==> src/rtl/gelato_wb_arbiter.sv <==
// gelato_wb_arbiter: N-channel writeback arbiter with a single registered output slot.
// Round-robin or fixed-priority-with-anti-starvation selection, chosen by ARB_MODE.
module gelato_wb_arbiter #(
    parameter int NUM_CH    = 3,
    parameter int PAYLOAD_W = 64,
    parameter int ARB_MODE  = 0,
    parameter int MAX_WAIT  = 15,
    localparam int CH_W     = (NUM_CH > 1) ? $clog2(NUM_CH) : 1
) (
    input  logic                        clk,
    input  logic                        rst,
    input  logic [NUM_CH-1:0]           in_valid,
    output logic [NUM_CH-1:0]           in_ready,
    input  logic [NUM_CH*PAYLOAD_W-1:0] in_data,
    output logic                        out_valid,
    input  logic                        out_ready,
    output logic [PAYLOAD_W-1:0]        out_data,
    output logic [CH_W-1:0]             out_ch
);
    logic            load_en;
    logic            grant;
    logic            st_found;
    logic [CH_W-1:0] last_grant;
    logic [CH_W-1:0] rr_win;
    logic [CH_W-1:0] fp_win;
    logic [CH_W-1:0] st_win;
    logic [CH_W-1:0] win;
    logic [7:0]      wait_cnt [NUM_CH];

    // Loops run from the far end so the nearest match overwrites earlier ones.
    always_comb begin
        rr_win   = '0;
        fp_win   = '0;
        st_win   = '0;
        st_found = 1'b0;
        for (int k = NUM_CH; k >= 1; k--)
            if (in_valid[(int'(last_grant) + k) % NUM_CH])
                rr_win = CH_W'((int'(last_grant) + k) % NUM_CH);
        for (int i = NUM_CH - 1; i >= 0; i--) begin
            if (in_valid[i])
                fp_win = CH_W'(i);
            if (in_valid[i] && wait_cnt[i] == 8'(MAX_WAIT)) begin
                st_win   = CH_W'(i);
                st_found = 1'b1;
            end
        end
        win      = (ARB_MODE == 1) ? (st_found ? st_win : fp_win) : rr_win;
        load_en  = !out_valid || out_ready;
        grant    = !rst && load_en && (|in_valid);
        in_ready = grant ? (NUM_CH'(1) << win) : '0;
    end

    always_ff @(posedge clk) begin
        if (rst) begin
            out_valid  <= 1'b0;
            out_data   <= '0;
            out_ch     <= '0;
            last_grant <= CH_W'(NUM_CH - 1);
        end else if (grant) begin
            out_valid  <= 1'b1;
            out_data   <= in_data[win*PAYLOAD_W +: PAYLOAD_W];
            out_ch     <= win;
            last_grant <= win;
        end else if (out_ready) begin
            out_valid  <= 1'b0;
        end
    end

    // Waiting under output backpressure is not starvation, so counters only move with load_en.
    always_ff @(posedge clk) begin
        for (int i = 0; i < NUM_CH; i++) begin
            if (rst)
                wait_cnt[i] <= '0;
            else if (load_en && in_ready[i])
                wait_cnt[i] <= '0;
            else if (load_en && in_valid[i] && wait_cnt[i] != 8'(MAX_WAIT))
                wait_cnt[i] <= wait_cnt[i] + 8'd1;
        end
    end
endmodule

==> config.mk <==
export PLATFORM = asap7
export DESIGN_NAME = gelato_wb_arbiter
export DESIGN_NICKNAME = d
export VERILOG_FILES = /design/src/rtl/gelato_wb_arbiter.sv
export SDC_FILE = /design/constraint.sdc
export NUM_CORES = 1
export LEC_CHECK = 0
export BUFFER_PORTS_ARGS = -buffer_cell BUFx2_ASAP7_75t_R
export CAP_MARGIN = 20
export CORE_MARGIN = 1
export CORE_UTILIZATION = 51
export CORNER = WC
export DETAILED_ROUTE_END_ITERATION = 10
export PLACE_DENSITY = 0.91
export SETUP_SLACK_MARGIN = 10.0
export SYNTH_ARGS = -nofsm -noshare
export SYNTH_HDL_FRONTEND = slang
export SYNTH_SLANG_ARGS = --single-unit
==> constraint.sdc <==
# times in ps, capacitances in fF
create_clock -name clk -period 510 [get_ports clk]
set_input_delay 102 -clock clk [delete_from_list [all_inputs] [get_ports clk]]
set_output_delay 102 -clock clk [all_outputs]
set_load 1 [all_outputs]
==> out/results.ini, run 1 <==
[logic_synthesis]
synth.area.top_cells=DFFHQNx1 24%, OA31x2 17%, AO221x1 11%, AO32x1 9.0%, AND4x1 7.8%
ys.warnings.count=1
netlist_instances=639
synth.yosys.seq_area_share_pct=23.80
ys_seq_elements=68
syn_avg_cell_area_um2=0.1304
synth.most_common_cell=INVx1
synth_fp_nets=837
synthesis.area_um2=83.31
yosysUniqueCellTypes=27
yosysTopAreaCell=DFFHQNx1
yosysTopAreaCellShare_pct=23.80
synth_commonest_cells=70 x INVx1, 68 x AND2x2, 68 x DFFHQNx1
synth_ff_type=DFFHQNx1
synth-async-reset-ratio_pct=0

[layout]
stdcell_area_um2=101.0
diodes=0
fin_nets=1052
drive_above_1_share_pct=53.55
area_delta_synth_final_pct=21.21

[timing]
hold_viol=0
final.setup.tns_ps=0
fin_crit_ps=485.7
relSlewSlack_pct=20.83
rsz0062_at_grt=no
finalSetupViolCount=0
fmax_mhz=2059
min_period_over_period_pct=95.23
skew_ps=5.685
report.final.slew_viol_count=0
max_slew.worst_pin.slew_ps=253.3

[floorplanning]
ios=268
core.rowCount=47
fp.dieH_um=14.78
initial_utilization_pct=51.51
die_x_um=14.78
die_area_um2=218.4
core_um2=161.7

[route]
routed_via_density=8.254
wl_um=2436
post_drt_wl_per_cell_um=2.556
antenna_left=0
num_vias=7866
drc=0
drt_iter0_drc=363
dr.pass1.iters=5

[outcome]
outcome=finished, final reports clean

[worst_setup_path]
critPathBufInv=1
rrSetupSlack_ps=57
crit_path_end_kind=primary output
cp_slowest_cell=DFFHQNx1
rr_endpoint=out_data[47]$_SDFFE_PP0P_
cp_cell_sequence=AOI21x1 > OA211x2 > NOR2x2 > OA21x2 > BUFx2
worstSetupStartpointType=flop
crit_required_ps=408
r2r_cells=6
r2r-start=out_ch[0]$_SDFFE_PP0P_
criticalPathCategory=reg2out
arrival_ps=384
crit_family=compound AO/OA/AOI/OAI gates
critPathMaxFanout=6
cpPeakStageDelay_ps=112

[global_route]
grt_pass1_vias=7260
grt_pass1_wl_um=3589
grt_usage_pct=13.03
overflow=0
grt_max_degree=67

[power]
pwr-share-clk_pct=22.4
seq_power_share_pct=39.5
vdd_drop_max_mv=1.656
total_power_uw=412.0
powerDensity_mw_per_mm2=4080
total_leakage_power_nw=1094
p_sw_uw=132.4
combinationalPowerShare_pct=38.1
internal-power_uw=278.5
switching_share_pct=32.13

[worst_hold_path]
min_to=out_valid$_SDFFE_PP0P_
min-delay-start=out_ready
worstHoldPathCells=3
hp-class=in2reg

[cts]
clock_path_buffers=2
clk_pin_slew_ps=34
clock-sinks=68
cts_htree_levels=3
clkLatencyLatePin_ps=92
cts_root_buf=BUFx4
cts_tree=built
cts_hold_buf=0
numCtsBuffers=9

[run]
cap_violations=0

[place]
gp_congestion=0.5891
dpl_cell_area_um2=98.84
hpwl_um=1654
io_buffers=267

-- per-layer routing --
layer	up-vias	GRT usage (%)	routed length [µm]
M1	2842	-	-
M2	3980	28.72	753
M3	872	24.86	1101
M4	172	5.316	413
M5	0	4.862	168
M6	0	0	0
M7	-	0	0
-- kinds of logic after synthesis --
family,after synthesis,share of synthesized area (%)
AO/OA/AOI/OAI,200,37.99
buffers and inverters,162,14.68
flip-flops,68,23.80
AND/OR/NAND/NOR,209,23.52
-- sequential cells by signal, indices dropped and copies added (netlist names) --
name	count
out_valid	1
last_grant	1
out_ch	2
out_data	64
-- how the worst max path moves through the flow --
stage,cells after the start,end,start,slack (ps)
finish,5,in_ready[0],out_ch[0]$_SDFFE_PP0P_,24
global route,5,in_ready[0],out_ch[0]$_SDFFE_PP0P_,10
detailed placement,4,in_ready[1],in_valid[1],32
floorplan,7,in_ready[0],in_valid[1],64
global placement,4,in_ready[1],in_valid[1],39
CTS,4,in_ready[1],out_ch[0]$_SDFFE_PP0P_,14
-- final cells by class --
type                            count  area (µm²)
Clock buffer                       16       1.779
Fill cell                         831       60.74
Inverter                           70       3.149
Multi-Input combinational cell    409       51.31
Sequential cell                    68       19.86
Tap cell                           94       2.741
Timing Repair Buffer              296       22.15
-- power by group through the flow --
stage | Combinational (mW) | Sequential [mW] | Clock (mW)
2_1_floorplan | 0.117 | 0.165 | 0
4_1_cts | 0.155 | 0.163 | 0.0925
6_report | 0.157 | 0.163 | 0.0923
3_5_place_dp | 0.155 | 0.167 | 0
5_1_grt | 0.163 | 0.164 | 0.0963
3_3_place_gp | 0.153 | 0.167 | 0
-- stage by stage --
step	std cells	setup slack (ps)	hold WS, ps	utilization [%]
finish	953	24.33	53.37	62.44
detailed placement	933	32.47	114.4	61.12
floorplan	639	64.25	111.5	-
CTS	950	14.01	48.84	62.26
global placement	933	38.63	114.6	61.12
global route	953	10.47	47.43	62.44
-- worst reg2reg max path: stages (launching register included) --
cell and delay [ps]:
DFFHQNx1 112, AND2x2 57, BUFx2 33, BUFx5 69, OA31x2 79, AO32x1 40
AO221x1 42
-- cell usage in the layout (no fill, tap or decap), drive strengths merged --
master and instances:
AO32 64, OR3 2, AOI21 2, NAND3 1
OR2 1, AND3 1, DFFHQN 68, INV 70
OA21 3, AND2 69, NAND2 3, OA211 1
BUF 312, AO21 1, AO221 64, AND4 65
OA31 64, NOR2 67, OAI21 1
-- repair_timing --
action	CTS	global route
pin swaps	0	2
gates resized for setup	0	2
setup buffers	1	3
setup endpoints to repair	1	2
No activity file was read; power rests on OpenSTA's default activity.
==> run 2: changes to the inputs <==
==> constraint.sdc (replaced) <==
# times in ps, capacitances in fF
create_clock -name clk -period 510 [get_ports clk]
set_input_delay 51 -clock clk [delete_from_list [all_inputs] [get_ports clk]]
set_output_delay 51 -clock clk [all_outputs]
set_load 1 [all_outputs]
==> run 2 against run 1 <==
Net effect:
- sequential cell count unchanged
- clock power shrank 1%
- global-route usage up 0.076 points
- critical path depth grew 1
- worst setup slack improved by 3.1 ps
- wire length up 1.1%
- register-to-register slack got worse by 23 ps
- clock skew down 0.48 ps
- maximum frequency grew 0.64%
- final cell count up 0.31%
- clock-buffer cell count fell by 2
- worst hold slack got worse by 47 ps
==> out/results.ini, run 2 (synthesis results as in run 1) <==
[floorplanning]
core_um2=161.7
core.rowCount=47
ios=268
initial_utilization_pct=51.51
die_area_um2=218.4
die_x_um=14.78
fp.dieH_um=14.78

[power]
vdd_drop_max_mv=1.443
powerDensity_mw_per_mm2=4059
total_leakage_power_nw=1110
total_power_uw=411.8

[timing]
worst_hold_slack_ps=5.888
rsz0062_at_grt=no
hold_viol=0
finalSetupViolCount=0
min_period_over_period_pct=94.63
fin_crit_ps=482.6
max_slew.worst_pin.slew_ps=270.2
fmax_mhz=2072
relSlewSlack_pct=15.55
report.final.slew_viol_count=0
skew_ps=5.208

[route]
drt_iter0_drc=336
post_drt_wl_per_cell_um=2.576
wl_um=2463
num_vias=7777
routed_via_density=8.135
drc=0
antenna_left=0
dr.pass1.iters=5

[cts]
cts_htree_levels=3
clk_pin_slew_ps=33
clock_path_buffers=2
numCtsBuffers=9
cts_root_buf=BUFx4
clkLatencyLatePin_ps=91
clock-sinks=68
cts_tree=built

[layout]
mostFrequentLayoutCells=282 x BUFx2, 68 x INVx1, 68 x AND2x2
utilization_pct=62.74
area_delta_synth_final_pct=21.79
final_common_cell=BUFx2
top_regs=out_data (64), out_ch (2)
drive_above_1_share_pct=53.71
largest_reg_flops=64
diodes=0
fillers=797
largest-register=out_data
fin_cells=956
fin_nets=1055

[worst_hold_path]
min_to=out_valid$_SDFFE_PP0P_
worstHoldPathCells=3
hp-class=in2reg
min-delay-start=out_ready

[worst_setup_path]
cpMostUsedCell=BUFx2
crit_required_ps=459
arrival_ps=432
r2r-start=out_ch[0]$_SDFFE_PP0P_
worstSetupStartpointType=flop
critPathMaxFanout=7
criticalPathCategory=reg2out
rr_endpoint=out_data[10]$_SDFFE_PP0P_
rrSetupSlack_ps=34
critPathBufInv=2
cp_cell_sequence=BUFx2 > NAND2x1 > OA211x2 > NOR2x2 > OA21x2 > BUFx2
crit_family=compound AO/OA/AOI/OAI gates
r2r_cells=7
cp_num_cells=6
cp_slowest_cell=DFFHQNx1
crit_path_end_kind=primary output
cpPeakStageDelay_ps=104

[outcome]
outcome=finished, final reports clean

[global_route]
grt_pass1_vias=7218
grt_max_degree=67
overflow=0
grt_usage_pct=13.10
grt_pass1_wl_um=3610

[place]
dp_cells=934
gp_congestion=0.5826
hpwl_um=1719
io_buffers=267

[run]
cap_violations=0

==> run 2: per-stage QoR <==
step / area (µm²) / setup slack, ps / TNS, ps
after floorplan: 83.31 / 134.8 / 0
after global placement: 99.00 / 85.90 / 0
after detailed placement: 99.00 / 77.55 / 0
after CTS: 100.8 / -14.35 / -14.35
after global routing: 101.5 / 12.09 / 0
final: 101.5 / 27.41 / 0
==> run 2: layout make-up <==
cell class                      instances  area [µm²]  area share, %
Clock buffer                           14       1.589          1.566
Inverter                               70       3.135          3.090
Clock inverter                          2      0.1750         0.1724
Timing Repair Buffer                  299       22.64          22.32
Tap cell                               94       2.741          2.702
Sequential cell                        68       19.86          19.57
Multi-Input combinational cell        409       51.32          50.58
==> run 2: worst max-delay path by stage <==
stage	end	slack [ps]	from
floorplan	out_data[14]$_SDFFE_PP0P_	135	out_ch[0]$_SDFFE_PP0P_
global placement	out_data[53]$_SDFFE_PP0P_	86	out_ch[0]$_SDFFE_PP0P_
detailed placement	out_data[52]$_SDFFE_PP0P_	78	out_ch[0]$_SDFFE_PP0P_
CTS	in_ready[0]	-14	out_ch[0]$_SDFFE_PP0P_
global route	in_ready[0]	12	out_ch[0]$_SDFFE_PP0P_
finish	in_ready[0]	27	out_ch[0]$_SDFFE_PP0P_
==> run 2: worst register-to-register path: stages (launching register included) <==
cell and delay [ps]:
DFFHQNx1 104, BUFx2 49, NAND2x1 20, OA211x2 58, BUFx3 44, BUFx2 82, AND4x1 68, AO221x1 32
==> run 2: power breakdown <==
| part | switching, mW | internal, mW |
|---|---|---|
| registers | 0.0124 | 0.150 |
| clock network | 0.0463 | 0.0450 |
| logic | 0.0755 | 0.0818 |
==> run 2: what timing repair did <==
action,CTS,global route
pin swaps,0,2
setup endpoints to repair,2,2
cloned,0,0
resized for setup,2,4
hold buffers,0,0
endpoints found under the hold margin,0,0
setup buffers,0,6
==> run 2: routing by layer <==
layer	wire, µm	up-vias	track usage, %
M1	-	2848	-
M2	764	3930	29.26
M3	1114	819	24.98
M4	406	180	4.614
M5	177	0	5.284
M6	0	0	0
M7	0	-	0
==> run 3: changes to the inputs <==
--- a/config.mk
+++ b/config.mk
@@ -7,11 +7,13 @@
 export LEC_CHECK = 0
 export BUFFER_PORTS_ARGS = -buffer_cell BUFx2_ASAP7_75t_R
 export CAP_MARGIN = 20
+export CELL_PAD_IN_SITES_DETAIL_PLACEMENT = 0
+export CELL_PAD_IN_SITES_GLOBAL_PLACEMENT = 1
 export CORE_MARGIN = 1
-export CORE_UTILIZATION = 51
+export CORE_UTILIZATION = 38
 export CORNER = WC
 export DETAILED_ROUTE_END_ITERATION = 10
-export PLACE_DENSITY = 0.91
+export PLACE_DENSITY = 0.79
 export SETUP_SLACK_MARGIN = 10.0
 export SYNTH_ARGS = -nofsm -noshare
 export SYNTH_HDL_FRONTEND = slang
==> run 3 against run 2 <==
Net effect:
- design area up 0.68%
- sequential cell count unchanged
- combinational power about the same
- sequential share of layout area down 0.13 points
- register-to-register slack better by 47 ps
- clock-buffer cell count up 2
- worst setup slack better by 3.2 ps
- clock skew up 1.0 ps
- critical path type unchanged
- largest cell class unchanged
- largest power group unchanged
==> out/results.ini, run 3 (synthesis results as in run 1) <==
[worst_setup_path]
critPathBufInv=2
crit_family=simple AND/OR/NAND/NOR gates
worstSetupStartpointType=flop
arrival_ps=428
critPathMaxFanout=38
cp_slowest_cell=DFFHQNx1
cpPeakStageDelay_ps=111
cp_cell_sequence=AND2x2 > NAND2x1 > BUFx10 > AND4x2 > BUFx2
crit_required_ps=459
crit_path_end_kind=primary output
criticalPathCategory=reg2out

[layout]
drive_above_1_share_pct=53.21
largest-register=out_data
fin_nets=1050
fin_cells=965
mostFrequentLayoutCells=278 x BUFx2, 68 x INVx1, 68 x AND2x2
seq_area_um2=19.86
final_common_cell=BUFx2
top_regs=out_data (64), out_ch (2)
largest_reg_flops=64
fillers=1151
area_delta_synth_final_pct=22.61
multiInputGateArea_um2=51.25
diodes=0

[place]
io_buffers=267
place_ws_ps=79.73
hpwl_um=1772
gp_congestion=0.5528
dp_cells=947

[power]
total_power_uw=440.8
powerDensity_mw_per_mm2=4315
vdd_drop_max_mv=1.611
total_leakage_power_nw=1117

[floorplanning]
core_um2=214.9
fp.dieH_um=16.81
die_x_um=16.81
ios=268
core.rowCount=54
die_area_um2=282.4
initial_utilization_pct=38.76

[cts]
clkLatencyLatePin_ps=91
cts_root_buf=BUFx4
cts_htree_levels=3
clock-sinks=68
clk_pin_slew_ps=34
cts_tree=built
clock_path_buffers=2
numCtsBuffers=9

[timing]
fin_crit_ps=479.4
hold_viol=0
fin_ws_ps=30.62
final.setup.tns_ps=0
relSlewSlack_pct=25.00
rsz0062_at_grt=no
fmax_mhz=2086
skew_ps=6.248
min_period_over_period_pct=94.00
worst_hold_slack_ps=6.123
finalSetupViolCount=0
report.final.slew_viol_count=0
max_slew.worst_pin.slew_ps=240.0

[route]
post_drt_wl_per_cell_um=2.756
antenna_left=0
routed_via_density=8.010
drc=0
dr.pass1.iters=4
drt_iter0_drc=261
num_vias=7730
wl_um=2660

[worst_hold_path]
hp-class=in2reg

[global_route]
grt_usage_pct=10.95
grt_max_degree=67
overflow=0
grt_pass1_wl_um=3901
grt_pass1_vias=7227

[run]
cap_violations=0

[outcome]
outcome=finished, final reports clean

[run 3: worst register-to-register path: cells and delay by family, from the launching register on]
| kind | cells | stage delay, ps |
|---|---|---|
| AO/OA/AOI/OAI | 3 | 158 |
| flip-flops | 1 | 111 |
| buffers and inverters | 1 | 90 |
| AND/OR/NAND/NOR | 1 | 51 |
[run 3: per-stage QoR]
stage | area, µm² | util [%]
finish | 102.1 | 47.52
global route | 102.1 | 47.52
detailed placement | 99.25 | 46.17
CTS | 101.9 | 47.42
global placement | 99.25 | 46.17
floorplan | 83.31 | -
[run 3: per-layer routing]
metal | vias to the layer above | GRT usage, % | wire (µm)
M4 | 187 | 3.463 | 297
M2 | 4044 | 25.38 | 997
M5 | 0 | 5.604 | 211
M3 | 661 | 19.56 | 1154
M7 | - | 0 | 0
M6 | 0 | 0 | 0
M1 | 2838 | - | -
[run 3: final timing paths]
check / from / endpoint / slack (ps) / cells past startpoint
max: out_ch[0]$_SDFFE_PP0P_ / in_ready[1] / 31 / 5
min reg2reg: out_data[54]$_SDFFE_PP0P_ / out_data[54]$_SDFFE_PP0P_ / 115 / 2
min: rst / out_valid$_SDFFE_PP0P_ / 6 / 3
max reg2reg: out_ch[0]$_SDFFE_PP0P_ / out_data[37]$_SDFFE_PP0P_ / 81 / 5
[run 3: repair_timing]
item / in CTS / in global routing
resized for setup: 9 / 5
hold endpoints to repair: 1 / 0
setup buffers: 0 / 1
endpoints found under the setup margin: 3 / 3
hold buffers: 1 / 0
[run 3: power by group]
group          switching, mW  leakage (nW)  internal, mW  total (mW)
sequential            0.0126           193         0.150       0.163
combinational         0.0750           877        0.0815       0.157
clock                 0.0467          46.9        0.0740       0.121
total                  0.134          1120         0.305       0.441
[run 3: layout make-up]
type	count	share of cell area, %
multi-input cells	409	50.17
repair buffers	294	21.82
flip-flops and latches	68	19.44
well taps	108	3.083
inverters	70	3.069
clock buffers	16	2.412
